--- src/rtl/pipeline_pkg.sv ---
// rtl/pipeline_pkg.sv - shared widths and memory-access FSM encoding for the MEM/WB stage
package pipeline_pkg;

    localparam int DATA_W     = 32;
    localparam int REG_ADDR_W = 5;

    typedef enum logic {
        ST_IDLE = 1'b0,
        ST_WAIT = 1'b1
    } mem_state_e;

endpackage

--- src/rtl/mem_access_fsm.sv ---
// rtl/mem_access_fsm.sv - data-memory req/ack sequencing with wait-state timeout
module mem_access_fsm
    import pipeline_pkg::*;
#(
    parameter int MEM_TIMEOUT = 16
) (
    input  logic clk,
    input  logic reset,
    input  logic access_valid,
    input  logic mem_ack,
    output logic mem_req,
    output logic stall,
    output logic abort
);

    localparam logic [7:0] LAST_COUNT = 8'(MEM_TIMEOUT - 1);

    mem_state_e state_q, state_d;
    logic [7:0] count_q, count_d;

    always_comb begin
        state_d = state_q;
        count_d = count_q;
        // Abort drops the request so the stall releases in the same cycle.
        abort   = (state_q == ST_WAIT) && access_valid && !mem_ack && (count_q == LAST_COUNT);
        mem_req = access_valid && !abort;
        stall   = mem_req && !mem_ack;
        case (state_q)
            ST_IDLE: begin
                if (stall) begin
                    state_d = ST_WAIT;
                    count_d = 8'd1;
                end
            end
            ST_WAIT: begin
                if (!access_valid || mem_ack || abort) begin
                    state_d = ST_IDLE;
                    count_d = 8'd0;
                end else begin
                    count_d = count_q + 8'd1;
                end
            end
            default: begin
                state_d = ST_IDLE;
                count_d = 8'd0;
            end
        endcase
    end

    always_ff @(posedge clk) begin
        if (reset) begin
            state_q <= ST_IDLE;
            count_q <= 8'd0;
        end else begin
            state_q <= state_d;
            count_q <= count_d;
        end
    end

endmodule

--- src/rtl/mem_wb_stage.sv ---
// rtl/mem_wb_stage.sv - MIPS MEM stage: data access, branch resolve, MEM/WB register
module mem_wb_stage
    import pipeline_pkg::*;
#(
    parameter int DATA_W      = pipeline_pkg::DATA_W,
    parameter int MEM_TIMEOUT = 16
) (
    input  logic                  clk,
    input  logic                  reset,
    input  logic                  regWriteFlagInput,
    input  logic                  memReadFlagInput,
    input  logic                  memWriteFlagInput,
    input  logic                  MemToRegInput,
    input  logic                  BranchsFlagInput,
    input  logic                  JumpsFlagInput,
    input  logic                  ZeroFlagInput,
    input  logic [DATA_W-1:0]     ResultInput,
    input  logic [DATA_W-1:0]     BInput,
    input  logic [DATA_W-1:0]     BranchAddressInput,
    input  logic [DATA_W-1:0]     JumpAddressInput,
    input  logic [REG_ADDR_W-1:0] regDestAddressInput,
    output logic                  memReqOutput,
    output logic                  memWeOutput,
    output logic [DATA_W-1:0]     memAddrOutput,
    output logic [DATA_W-1:0]     memWdataOutput,
    input  logic [DATA_W-1:0]     memRdataInput,
    input  logic                  memAckInput,
    output logic                  stallOutput,
    output logic                  pcSrcOutput,
    output logic [DATA_W-1:0]     pcTargetOutput,
    output logic                  regWriteFlagOutput,
    output logic                  MemToRegOutput,
    output logic [DATA_W-1:0]     readDataOutput,
    output logic [DATA_W-1:0]     ResultOutput,
    output logic [REG_ADDR_W-1:0] regDestAddressOutput,
    output logic                  memErrorOutput
);

    logic mem_op, misaligned, illegal, access_valid, abort;

    assign mem_op       = memReadFlagInput ^ memWriteFlagInput;
    assign misaligned   = mem_op && (ResultInput[1:0] != 2'b00);
    assign illegal      = (memReadFlagInput && memWriteFlagInput) || misaligned;
    assign access_valid = mem_op && !misaligned;

    mem_access_fsm #(
        .MEM_TIMEOUT (MEM_TIMEOUT)
    ) u_fsm (
        .clk          (clk),
        .reset        (reset),
        .access_valid (access_valid),
        .mem_ack      (memAckInput),
        .mem_req      (memReqOutput),
        .stall        (stallOutput),
        .abort        (abort)
    );

    assign memWeOutput    = memWriteFlagInput;
    assign memAddrOutput  = ResultInput;
    assign memWdataOutput = BInput;

    assign pcSrcOutput    = ((BranchsFlagInput && ZeroFlagInput) || JumpsFlagInput) && !stallOutput;
    assign pcTargetOutput = JumpsFlagInput ? JumpAddressInput : BranchAddressInput;

    logic                  reg_write_q, reg_write_d;
    logic                  mem_to_reg_q, mem_to_reg_d;
    logic [DATA_W-1:0]     read_data_q, read_data_d;
    logic [DATA_W-1:0]     result_q, result_d;
    logic [REG_ADDR_W-1:0] reg_dest_q, reg_dest_d;
    logic                  mem_error_q, mem_error_d;

    always_comb begin
        reg_write_d  = reg_write_q;
        mem_to_reg_d = mem_to_reg_q;
        read_data_d  = read_data_q;
        result_d     = result_q;
        reg_dest_d   = reg_dest_q;
        mem_error_d  = mem_error_q || abort || illegal;
        if (stallOutput) begin
            reg_write_d  = 1'b0;
            mem_to_reg_d = 1'b0;
        end else begin
            reg_write_d  = regWriteFlagInput && !abort && !illegal;
            mem_to_reg_d = MemToRegInput;
            result_d     = ResultInput;
            reg_dest_d   = regDestAddressInput;
            if (abort) begin
                read_data_d = '0;
            end else if (memReqOutput && memReadFlagInput && memAckInput) begin
                read_data_d = memRdataInput;
            end
        end
    end

    always_ff @(posedge clk) begin
        if (reset) begin
            reg_write_q  <= 1'b0;
            mem_to_reg_q <= 1'b0;
            read_data_q  <= '0;
            result_q     <= '0;
            reg_dest_q   <= '0;
            mem_error_q  <= 1'b0;
        end else begin
            reg_write_q  <= reg_write_d;
            mem_to_reg_q <= mem_to_reg_d;
            read_data_q  <= read_data_d;
            result_q     <= result_d;
            reg_dest_q   <= reg_dest_d;
            mem_error_q  <= mem_error_d;
        end
    end

    assign regWriteFlagOutput   = reg_write_q;
    assign MemToRegOutput       = mem_to_reg_q;
    assign readDataOutput       = read_data_q;
    assign ResultOutput         = result_q;
    assign regDestAddressOutput = reg_dest_q;
    assign memErrorOutput       = mem_error_q;

endmodule

--- config.mk ---
export PLATFORM = ihp-sg13g2
export DESIGN_NAME = mem_wb_stage
export DESIGN_NICKNAME = d
export VERILOG_FILES = /design/src/rtl/pipeline_pkg.sv /design/src/rtl/mem_access_fsm.sv /design/src/rtl/mem_wb_stage.sv
export SDC_FILE = /design/constraint.sdc
export NUM_CORES = 1
export LEC_CHECK = 0
export BUFFER_PORTS_ARGS = -buffer_cell sg13g2_buf_2
export CORE_MARGIN = 24
export CORE_UTILIZATION = 44
export DETAILED_ROUTE_END_ITERATION = 12
export PLACE_DENSITY = 0.9
export SYNTH_ARGS = -nofsm -noshare
export SYNTH_HDL_FRONTEND = slang
export SYNTH_SLANG_ARGS = --single-unit
--- constraint.sdc ---
create_clock -name clk -period 1.7 [get_ports clk]
set_input_delay 0.255 -clock clk [delete_from_list [all_inputs] [get_ports clk]]
set_output_delay 0.255 -clock clk [all_outputs]
set_load 0.03 [all_outputs]
=== Word-level counts from Yosys, hierarchy flattened ===
Index checks and enable logic that the tools add are counted.

* Register bits after elaboration: 81
* Input bits: 175
* Output and inout bits: 172
* Logic and storage cells: 53

* $add $sub $neg: 1
* Eq/ne operators: 2
* Muxes and demuxes: 9
* Bitwise operators: 3
* Reduce and logical (&&, ||, !) cells: 30

{| class="wikitable"
|+ Operators by type and width
! cell !! number
|-
| 32-bit two-way mux || 3
|-
| 8-bit two-way mux || 2
|-
| 8-bit case mux with 2 select lines || 1
|-
| 1-bit logical AND || 14
|-
| 8-bit by 1-bit adder with 8-bit output (second input constant) || 1
|-
| 8-bit by 4-bit equality test with 1-bit output (second input constant) || 1
|-
| 1-bit zero test || 6
|-
| 1-bit logical OR || 6
|-
| 2-bit nonzero test || 2
|-
| 1-bit two-way mux || 2
|-
| 2-bit inequality test (second input constant) || 1
|-
| 1-bit inverter || 2
|-
| 1-bit case mux with 2 select lines || 1
|-
| 2-bit AND reduction || 1
|-
| 2-bit OR reduction || 1
|-
| 1-bit XOR || 1
|}

=== Longest topological paths before layout ===
Gate-level depths: netlist (run 1).

* Word-level depth: 13
* Depth in mapped cells: 7
* Gate-level depth less buffers: 6

=== Hierarchy ===
From an unflattened synthesis (run 1), not the netlist that was laid out.

* Cell total of the unflattened synthesis: 455
* Area, all modules: 7,609.6 um^2

{| class="wikitable"
|+ By module, submodules not included
! module !! instances !! cells an instance !! area each (um^2) !! sequential area each (um^2)
|-
| mem_wb_stage || 1 || 390 || 6,638.9 || 3,527.2
|-
| mem_access_fsm || 1 || 65 || 970.7 || 440.9
|}

=== Least setup slack after synthesis (run 1) ===
No wires, ideal clock.

* Kind: register to output
* Start point: register u_fsm.count_q[1]
* End point: output pcSrcOutput
* Arrival: 1.178 ns
* Data required time: 1.445 ns
* Slack: 0.267 ns
* Cell stages (with the launch flop): 7
* Buffers on the path: 1
* Path through: dfrbpq_1 -> nand4_1 -> nor4_2 -> nand2b_2 -> inv_4 -> buf_2 -> nor2_1

* Longest elaborated chain between the ends: 7

{| class="wikitable"
|+ RTL lines
! what !! line !! source
|-
| start: declaration || mem_access_fsm.sv:19 || <nowiki>logic [7:0] count_q, count_d;</nowiki>
|-
| start signal: assignment || mem_access_fsm.sv:56 || <nowiki>count_q <= count_d;</nowiki>
|-
| 8-bit by 4-bit equality test with 1-bit output || mem_access_fsm.sv:25 || <nowiki>abort = (state_q == ST_WAIT) && access_valid && !mem_ack && (count_q == LAST_COUNT);</nowiki>
|-
| 1-bit logical AND || mem_access_fsm.sv:25 ||
|-
| 1-bit zero test || mem_access_fsm.sv:26 || <nowiki>mem_req = access_valid && !abort;</nowiki>
|-
| 1-bit logical AND || mem_access_fsm.sv:26 ||
|-
| 1-bit logical AND || mem_access_fsm.sv:27 || <nowiki>stall = mem_req && !mem_ack;</nowiki>
|-
| via stallOutput || mem_wb_stage.sv:28 || <nowiki>output logic stallOutput,</nowiki>
|-
| 1-bit zero test || mem_wb_stage.sv:62 || <nowiki>assign pcSrcOutput = ((BranchsFlagInput && ZeroFlagInput) || JumpsFlagInput) && !stallOutput;</nowiki>
|-
| 1-bit logical AND || mem_wb_stage.sv:62 ||
|-
| end: declaration || mem_wb_stage.sv:29 || <nowiki>output logic pcSrcOutput,</nowiki>
|}

The timed path passes the listed nets, and every way through them passes these cells.

=== Final worst setup path (run 1) ===
* Start point: register u_fsm.count_q[3]
* End point: output pcSrcOutput

* Longest elaborated chain between the ends: 7

{| class="wikitable"
|+ RTL lines
! what !! line
|-
| 8-bit by 4-bit equality test with 1-bit output || mem_access_fsm.sv:25
|-
| 1-bit logical AND || mem_access_fsm.sv:25
|-
| 1-bit zero test || mem_access_fsm.sv:26
|-
| 1-bit logical AND || mem_access_fsm.sv:26
|-
| 1-bit logical AND || mem_access_fsm.sv:27
|-
| 1-bit zero test || mem_wb_stage.sv:62
|-
| 1-bit logical AND || mem_wb_stage.sv:62
|}

Every way passes these cells.

==> results of run 1 <==
worst max-delay path, cell delays in order, from the launching register on:
cell	delay [ps]
dfrbpq_1	210
nand4_1	180
nor4_2	140
nand2b_2	160
inv_4	60
nor2_1	80
buf_2	140
per-stage QoR:
step	hold slack (ps)	cells	power [mW]
2_1_floorplan	288	564	3.09
3_3_place_gp	280	790	3.30
3_5_place_dp	286	790	3.31
4_1_cts	71.3	824	4.57
5_1_grt	55.5	826	4.70
6_report	78.5	826	4.55
synthesized netlist by cell type (all sizes together):
cell | n | area share
nand4 | 5 | 0.0068
nand3 | 3 | 0.0034
buf | 94 | 0.11
nand2 | 142 | 0.14
nor2 | 11 | 0.010
and3 | 3 | 0.0048
tiehi | 1 | 0.00091
and4 | 1 | 0.0018
a21oi | 76 | 0.11
nor2b | 3 | 0.0034
o21ai | 6 | 0.0068
or3 | 1 | 0.0016
and2 | 2 | 0.0023
mux2 | 33 | 0.075
nor4 | 2 | 0.0055
xor2 | 1 | 0.0018
inv | 7 | 0.0055
nand3b | 1 | 0.0016
dfrbpq | 81 | 0.50
a22oi | 2 | 0.0027
nand2b | 4 | 0.0052
nor3 | 4 | 0.0046
xnor2 | 1 | 0.0018
flip-flops by register name (all words and copies together), names as in the netlist:
name and flops:
u_fsm.count_q 8, memErrorOutput 1, ResultOutput 32, readDataOutput 32, regWriteFlagOutput 1, u_fsm.state_q 1
regDestAddressOutput 5, MemToRegOutput 1
kinds of logic after synthesis:
group	Yosys count	share of synthesized area
simple gates	182	0.194
buf+inv	101	0.111
compound gates	84	0.116
flops	81	0.499
mux	33	0.0752
xor+xnor	2	0.00365
other cells	1	0.000912
where the power goes:
part	switching, mW	total (mW)	internal, mW
clock	0.531	1.27	0.736
combinational	0.363	0.614	0.250
sequential	0.0220	2.67	2.65
total	0.916	4.55	3.63
path summary, 6_finish.rpt:
check	cells after the start	start	endpoint
setup reg to reg	8	u_fsm.count_q[3]	readDataOutput[16]
hold reg to reg	2	ResultOutput[15]	ResultOutput[15]
hold / removal	2	MemToRegInput	MemToRegOutput
setup / recovery	6	u_fsm.count_q[3]	pcSrcOutput
cell type report:
type,count,area [sq um],share of cell area
Clock inverter,15,81.6,0.00737
Clock buffer,17,392,0.0354
Multi-Input combinational cell,301,3100,0.279
Sequential cell,81,3970,0.358
Inverter,7,43.5,0.00393
Timing Repair Buffer,324,2910,0.262
Tie cell,81,588,0.0530
layer usage:
metal	part of all wire	wire [um]	vias to the layer above	global-route usage
Metal1	-	-	2178	-
Metal4	0.015	345	4	0.00161
Metal2	0.54	12500	1816	0.228
Metal3	0.45	10400	67	0.149
Metal5	0.00039	9	-	0
repair_timing:
item                                   CTS  global route
resized for setup                        0             2
hold buffers                             0             0
endpoints found under the hold margin    0             0
setup buffers                            2             2
setup endpoints to repair                2             1
pin swaps                                2             2
==> metrics, run 1 <==
status complete, but fails checks; failing checks max-fanout violations; CP Max Fanout 8; Area Growth Syn to Fin 39.3%; gr usage total 0.0925; final core occ 0.642; Fmax achieved 0.644 GHz; Max-slew headroom 0.853; synthesized cell area 7960 sq um; Core ar. 17300 sq um; HPWL after DPL 20300 um; RSZ-0062 raised after global routing no; clk slew on worst S/H paths 30 ps; Power Density 410 nW/um^2; Setup TNS 0 ps; Clock Skews 5.80 ps; Max Root-Sink Buffers 2; most frequent cells in the layout buf_2 (285), nand2_1 (113), tiehi (81); max-slew violation count 0; GPL Wtd Cong 0.615; Max-Cap Viols 0; row count 34; final wirelength 23300 um; I/O pin cnt 347; clock buffer count from CTS 17; wire per inst 28.2 um; CTS root buf buf_4; Clock Latency Late Sink 340 ps; Startpoint Class flip-flop; Crit. End Element output pin; Final Cell Area 11100 sq um; grt total ovfl 0; NumNets Final 988; YS warnings 1; Gate Count Post-Synth 484; Ant. Diodes 0; critical path required time 1440 ps; HP Class in -> reg; DR pass1 iterations 4; Seq/Total Area, Yosys 0.499; Setup WS post-layout 147 ps; period utilisation layout 0.913; Fin. Hold Viols 0; most common cell after layout, fill and taps aside buf_2; max-fanout violation count 1; I/O Buffers 282; WS Path Type reg -> out; vias per cell 4.92; dpl ws 180 ps; Leakage Power 460 nW; post-route minimum period 1550 ps; initial core utilization 0.461; chip width 182 um; initial antenna violation count 0; setup violators final 0; vias 4065; fillcell total 899; Reg2Reg Setup Slack 360 ps; DR iter-0 viols 204; number of distinct library cells after synthesis 31; largest net degree at the start of global routing 17; n_taps 0; Worst-Margin Slew 369 ps; Detail Route Antenna Nets 0; H-tree depth 4; largest vdd supply drop 4.78 mV; # DRC 0; die area 33300 sq um; vias in the first global route 4335; ratio of cells with drive above 1 in the final layout 0.448; clock sink count 81; post-place instance area 10600 sq um; number of synthesized register bits 81; CTS tree built; first-pass GRT wire length 33600 um; syn_area_per_cell 16.4 sq um; die height 182 um; Critical Path AT 1300 ps
Note: power is estimated with default switching activity, not from simulation.
==> run 2: changes to the inputs <==
Settings changed: CORE_UTILIZATION 44 to 47, PLACE_DENSITY 0.9 to 0.95.
Clock period 1.7 ns to 1.98 ns, I/O delays scaled along.
==> metrics, run 2 (synthesis results as in run 1) <==
postcts setup bufs 0; die area 31700 sq um; vias in the first global route 4408; HP Class in -> reg; dpl cells 792; Clock Latency Late Sink 330 ps; Crit. End Element flip-flop; Worst-Margin Slew 420 ps; Setup TNS -14.9 ps; Detail Route Antenna Nets 0; WS Path Type reg -> reg; post-route minimum period 1990 ps; Leakage Power 399 nW; Sw Share 0.201; ratio of cells with drive above 1 in the final layout 0.431; grt total ovfl 0; Max-Cap Viols 0; Hold-fix buffers, CTS 0; switching pwr 0.783 mW; clock buffer count from CTS 17; Max-slew headroom 0.833; Fin. Hold Viols 0; Max Root-Sink Buffers 2; HPWL after DPL 20800 um; max-fanout violation count 1; initial core utilization 0.490; max-slew violation count 0; Final Non-Filler Cells 842; H-tree depth 4; CTS root buf buf_4; Resize count post-CTS 0; # DRC 0; critical path required time 2190 ps; chip width 178 um; initial antenna violation count 0; gr usage total 0.0982; DR pass1 iterations 4; Core ar. 16200 sq um; Clock Skews 3.23 ps; NumNets Final 1004; clk slew on worst S/H paths 40 ps; clock sink count 81; post-place instance area 10500 sq um; Fmax achieved 0.501 GHz; I/O Buffers 282; Setup WS post-layout -14.9 ps; I/O pin cnt 347; GPL Wtd Cong 0.621; fillcell total 761; n_taps 0; DR iter-0 viols 222; Startpoint Class flip-flop; hold_ws 113 ps; row count 33; Ant. Diodes 0; CTS tree built; Area Growth Syn to Fin 40.1%; Power Density 350 nW/um^2; Clock power frac 0.277; setup violators final 1; most frequent cells in the layout buf_2 (283), nand2_1 (113), dfrbpq_1 (81), tiehi (81), buf_1 (57); first-pass GRT wire length 33300 um; period utilisation layout 1.01; wire per inst 28.8 um; largest vdd supply drop 4.62 mV; Int Pwr 3.11 mW; Comb power frac 0.135; failing checks max-fanout violations, negative setup slack; Final Cell Area 11200 sq um; vias per cell 4.96; vias 4178; CP Max Fanout 8; Seq pwr share 0.588; final core occ 0.687; Critical Path AT 2200 ps; final wirelength 24200 um; most common cell after layout, fill and taps aside buf_2; largest net degree at the start of global routing 17; status complete, but fails checks; die height 178 um
run 2: changes by cell type in the layout (fill, tap and decap cells not counted):
cell / delta
buf_8: -2
dfrbpq_1: +2
buf_1: +21
dfrbpq_2: -2
buf_4: -1
buf_2: -2
run 2: worst paths after layout:
check	startpoint	endpoint	slack (ps)	depth (start not counted)
worst min register to register	ResultOutput[9]	ResultOutput[9]	300	2
worst min-delay path	MemToRegInput	MemToRegOutput	110	2
worst max-delay path	u_fsm.count_q[1]	u_fsm.count_q[4]	-10	19
worst max register to register	u_fsm.count_q[1]	u_fsm.count_q[4]	-10	19
run 2: power groups by stage:
stage / Sequential (mW) / Combinational, mW / Clock [mW]
6_report: 2.29 / 0.527 / 1.08
2_1_floorplan: 2.36 / 0.291 / 0
3_3_place_gp: 2.31 / 0.516 / 0
5_1_grt: 2.29 / 0.564 / 1.16
3_5_place_dp: 2.31 / 0.525 / 0
4_1_cts: 2.29 / 0.527 / 1.10
run 2: through the flow:
stage | worst slack [ps] | power (mW)
after floorplan | 496 | 2.65
after global placement | 341 | 2.83
after detailed placement | 297 | 2.84
after CTS | 58.9 | 3.92
final | -14.9 | 3.90
after global routing | -124 | 4.02
run 2: metal layers:
layer   up-vias  GRT usage  wire (um)
Metal1     2213          -          -
Metal2     1848      0.232      12400
Metal3      117      0.166      11100
Metal4        0    0.00200        702
Metal5        -          0          0
run 2: layout make-up:
cell class	count	area, sq um	area share
sequential	81	3970	0.356
tie	81	588	0.0527
multi-input combinational	301	3100	0.278
inverter	7	43.5	0.00390
timing repair buffer	340	2980	0.267
clock buffer	17	392	0.0351
clock inverter	15	81.6	0.00732
run 2: worst max-delay path, stage by stage (launching register included):
cell and delay [ps]:
dfrbpq_1 250, nand4_1 240, buf_1 120, buf_1 70, buf_1 60, buf_1 60, buf_1 60, buf_1 70
buf_1 70, buf_1 70, buf_1 60, buf_1 80, buf_1 80, buf_1 70, buf_1 70, buf_1 70
buf_1 80, nor3_1 130, a22oi_1 110, nor2_1 70
==> run 3: changes to the inputs <==
Settings changed: GPL_TIMING_DRIVEN set to 0.
==> metrics, run 3 (synthesis results as in run 1) <==
CP Max Fanout 8; hold_ws 114 ps; gr usage total 0.115; R2R cell count 10; failing checks max-fanout violations; grt total ovfl 0; vias 4671; dpl ws -35.7 ps; Metal3 wire length 12500 um; RR Endpoint ResultOutput[7]; total power 4.00 mW; Power Density 332 nW/um^2; post-route minimum period 1770 ps; most common cell after layout, fill and taps aside buf_2; Metal2 wire length 14700 um; Largest stage delay, worst path 210 ps; Global Route Metal4 Usage 0; die area 31700 sq um; Max-Cap Viols 0; Metal2 Use GR 0.290; DR iter-0 viols 217; GPL Wtd Cong 0.617; clock sink count 81; critical path required time 1680 ps; max-slew violation count 0; I/O Buffers 312; Crit path max-delay family simple AND/OR/NAND/NOR gates; initial core utilization 0.490; most frequent CP cell buf_2; largest net degree at the start of global routing 17; HPWL after DPL 24400 um; Clock Latency Late Sink 330 ps; Ant. Diodes 0; Metal3 usage 0.183; crit path to pcSrcOutput; wire per inst 29.8 um; DR pass1 iterations 5; clock buffer count from CTS 17; period utilisation layout 0.896; dpl cells 902; row count 33; chip width 178 um; Reg2Reg Setup Slack 270 ps; Fmax achieved 0.564 GHz; NumNets Final 1099; HP Class in -> reg; setup violators final 0; Area Growth Syn to Fin 51.6%; Setup WS post-layout 206 ps; Max Root-Sink Buffers 2; first-pass GRT wire length 39000 um; Final Non-Filler Cells 937; largest vdd supply drop 4.16 mV; busiest metal layer after global routing Metal2; WS Path Type reg -> out; CTS root buf buf_4; Core ar. 16200 sq um; Crit-path slowest cell dfrbpq_1; # DRC 0; die height 178 um; Critical Path AT 1480 ps; I/O pin cnt 347; Max-slew headroom 0.865; ratio of cells with drive above 1 in the final layout 0.435; Crit. End Element output pin; n_taps 0; worst path cell trace nand4_1, nor4_2, nand2b_2, inv_4, buf_2, buf_2, nor2_1, buf_2; Critical Path Start u_fsm.count_q[3]; Clock Skews 3.34 ps; most frequent cells in the layout buf_2 (321), nand2_1 (113), buf_1 (109); Leakage Power 352 nW; CTS tree built; initial antenna violation count 0; clk slew on worst S/H paths 40 ps; RSZ-0062 raised after global routing no; Detail Route Antenna Nets 0; Crit Reg-Reg Startpoint u_fsm.count_q[3]; Startpoint Class flip-flop; final wirelength 27900 um; vias per cell 4.99; Worst-Margin Slew 339 ps; status complete, but fails checks; Critical Path Stages 8; vias in the first global route 4749; H-tree depth 4; max-fanout violation count 1; Fin. Hold Viols 0; Metal4 WL 675 um; CP Buf/Inv Count 4
run 3: cell count changes in the layout (fill, tap and decap cells not counted), sizes merged:
cell  change
buf      +95
run 3: final cells by class:
| type | count | area (sq um) |
|---|---|---|
| fillers | 728 | 4170 |
| flip-flops and latches | 81 | 3970 |
| multi-input cells | 301 | 3100 |
| repair buffers | 341 | 3040 |
| plain buffers | 94 | 842 |
| tie cells | 81 | 588 |
| clock buffers | 17 | 392 |
| clock inverters | 15 | 81.6 |
| inverters | 7 | 43.5 |
run 3: metal layers:
layer	vias up	share of wire
Metal3	132	0.45
Metal4	2	0.024
Metal5	-	0.00011
Metal1	2407	-
Metal2	2130	0.53
run 3: how the worst min path moves through the flow:
stage	startpoint	endpoint	slack, ps	depth (start not counted)
2_1_floorplan	u_fsm.count_q[6]	u_fsm.count_q[6]	290	2
3_3_place_gp	memErrorOutput	memErrorOutput	280	2
5_1_grt	MemToRegInput	MemToRegOutput	90	2
6_report	MemToRegInput	MemToRegOutput	110	2
4_1_cts	MemToRegInput	MemToRegOutput	100	2
3_5_place_dp	readDataOutput[0]	readDataOutput[0]	290	2
run 3: timing repair:
action	in CTS	in global routing
hold endpoints to repair	0	0
pin swaps	2	2
gates resized for setup	0	4
setup buffers	2	1
setup endpoints to repair	25	18
hold buffers	0	0
run 3: metrics by stage:
stage          TNS, ps  utilization  instance area, sq um
2_1_floorplan        0            -                  8540
3_3_place_gp         0        0.701                 11400
3_5_place_dp      -331        0.712                 11600
4_1_cts              0        0.742                 12000
5_1_grt              0        0.743                 12100
6_report             0        0.743                 12100
run 3: where the power goes:
group | switching (mW) | internal (mW)
Sequential | 0.0185 | 2.27
Combinational | 0.374 | 0.259
Clock | 0.446 | 0.632
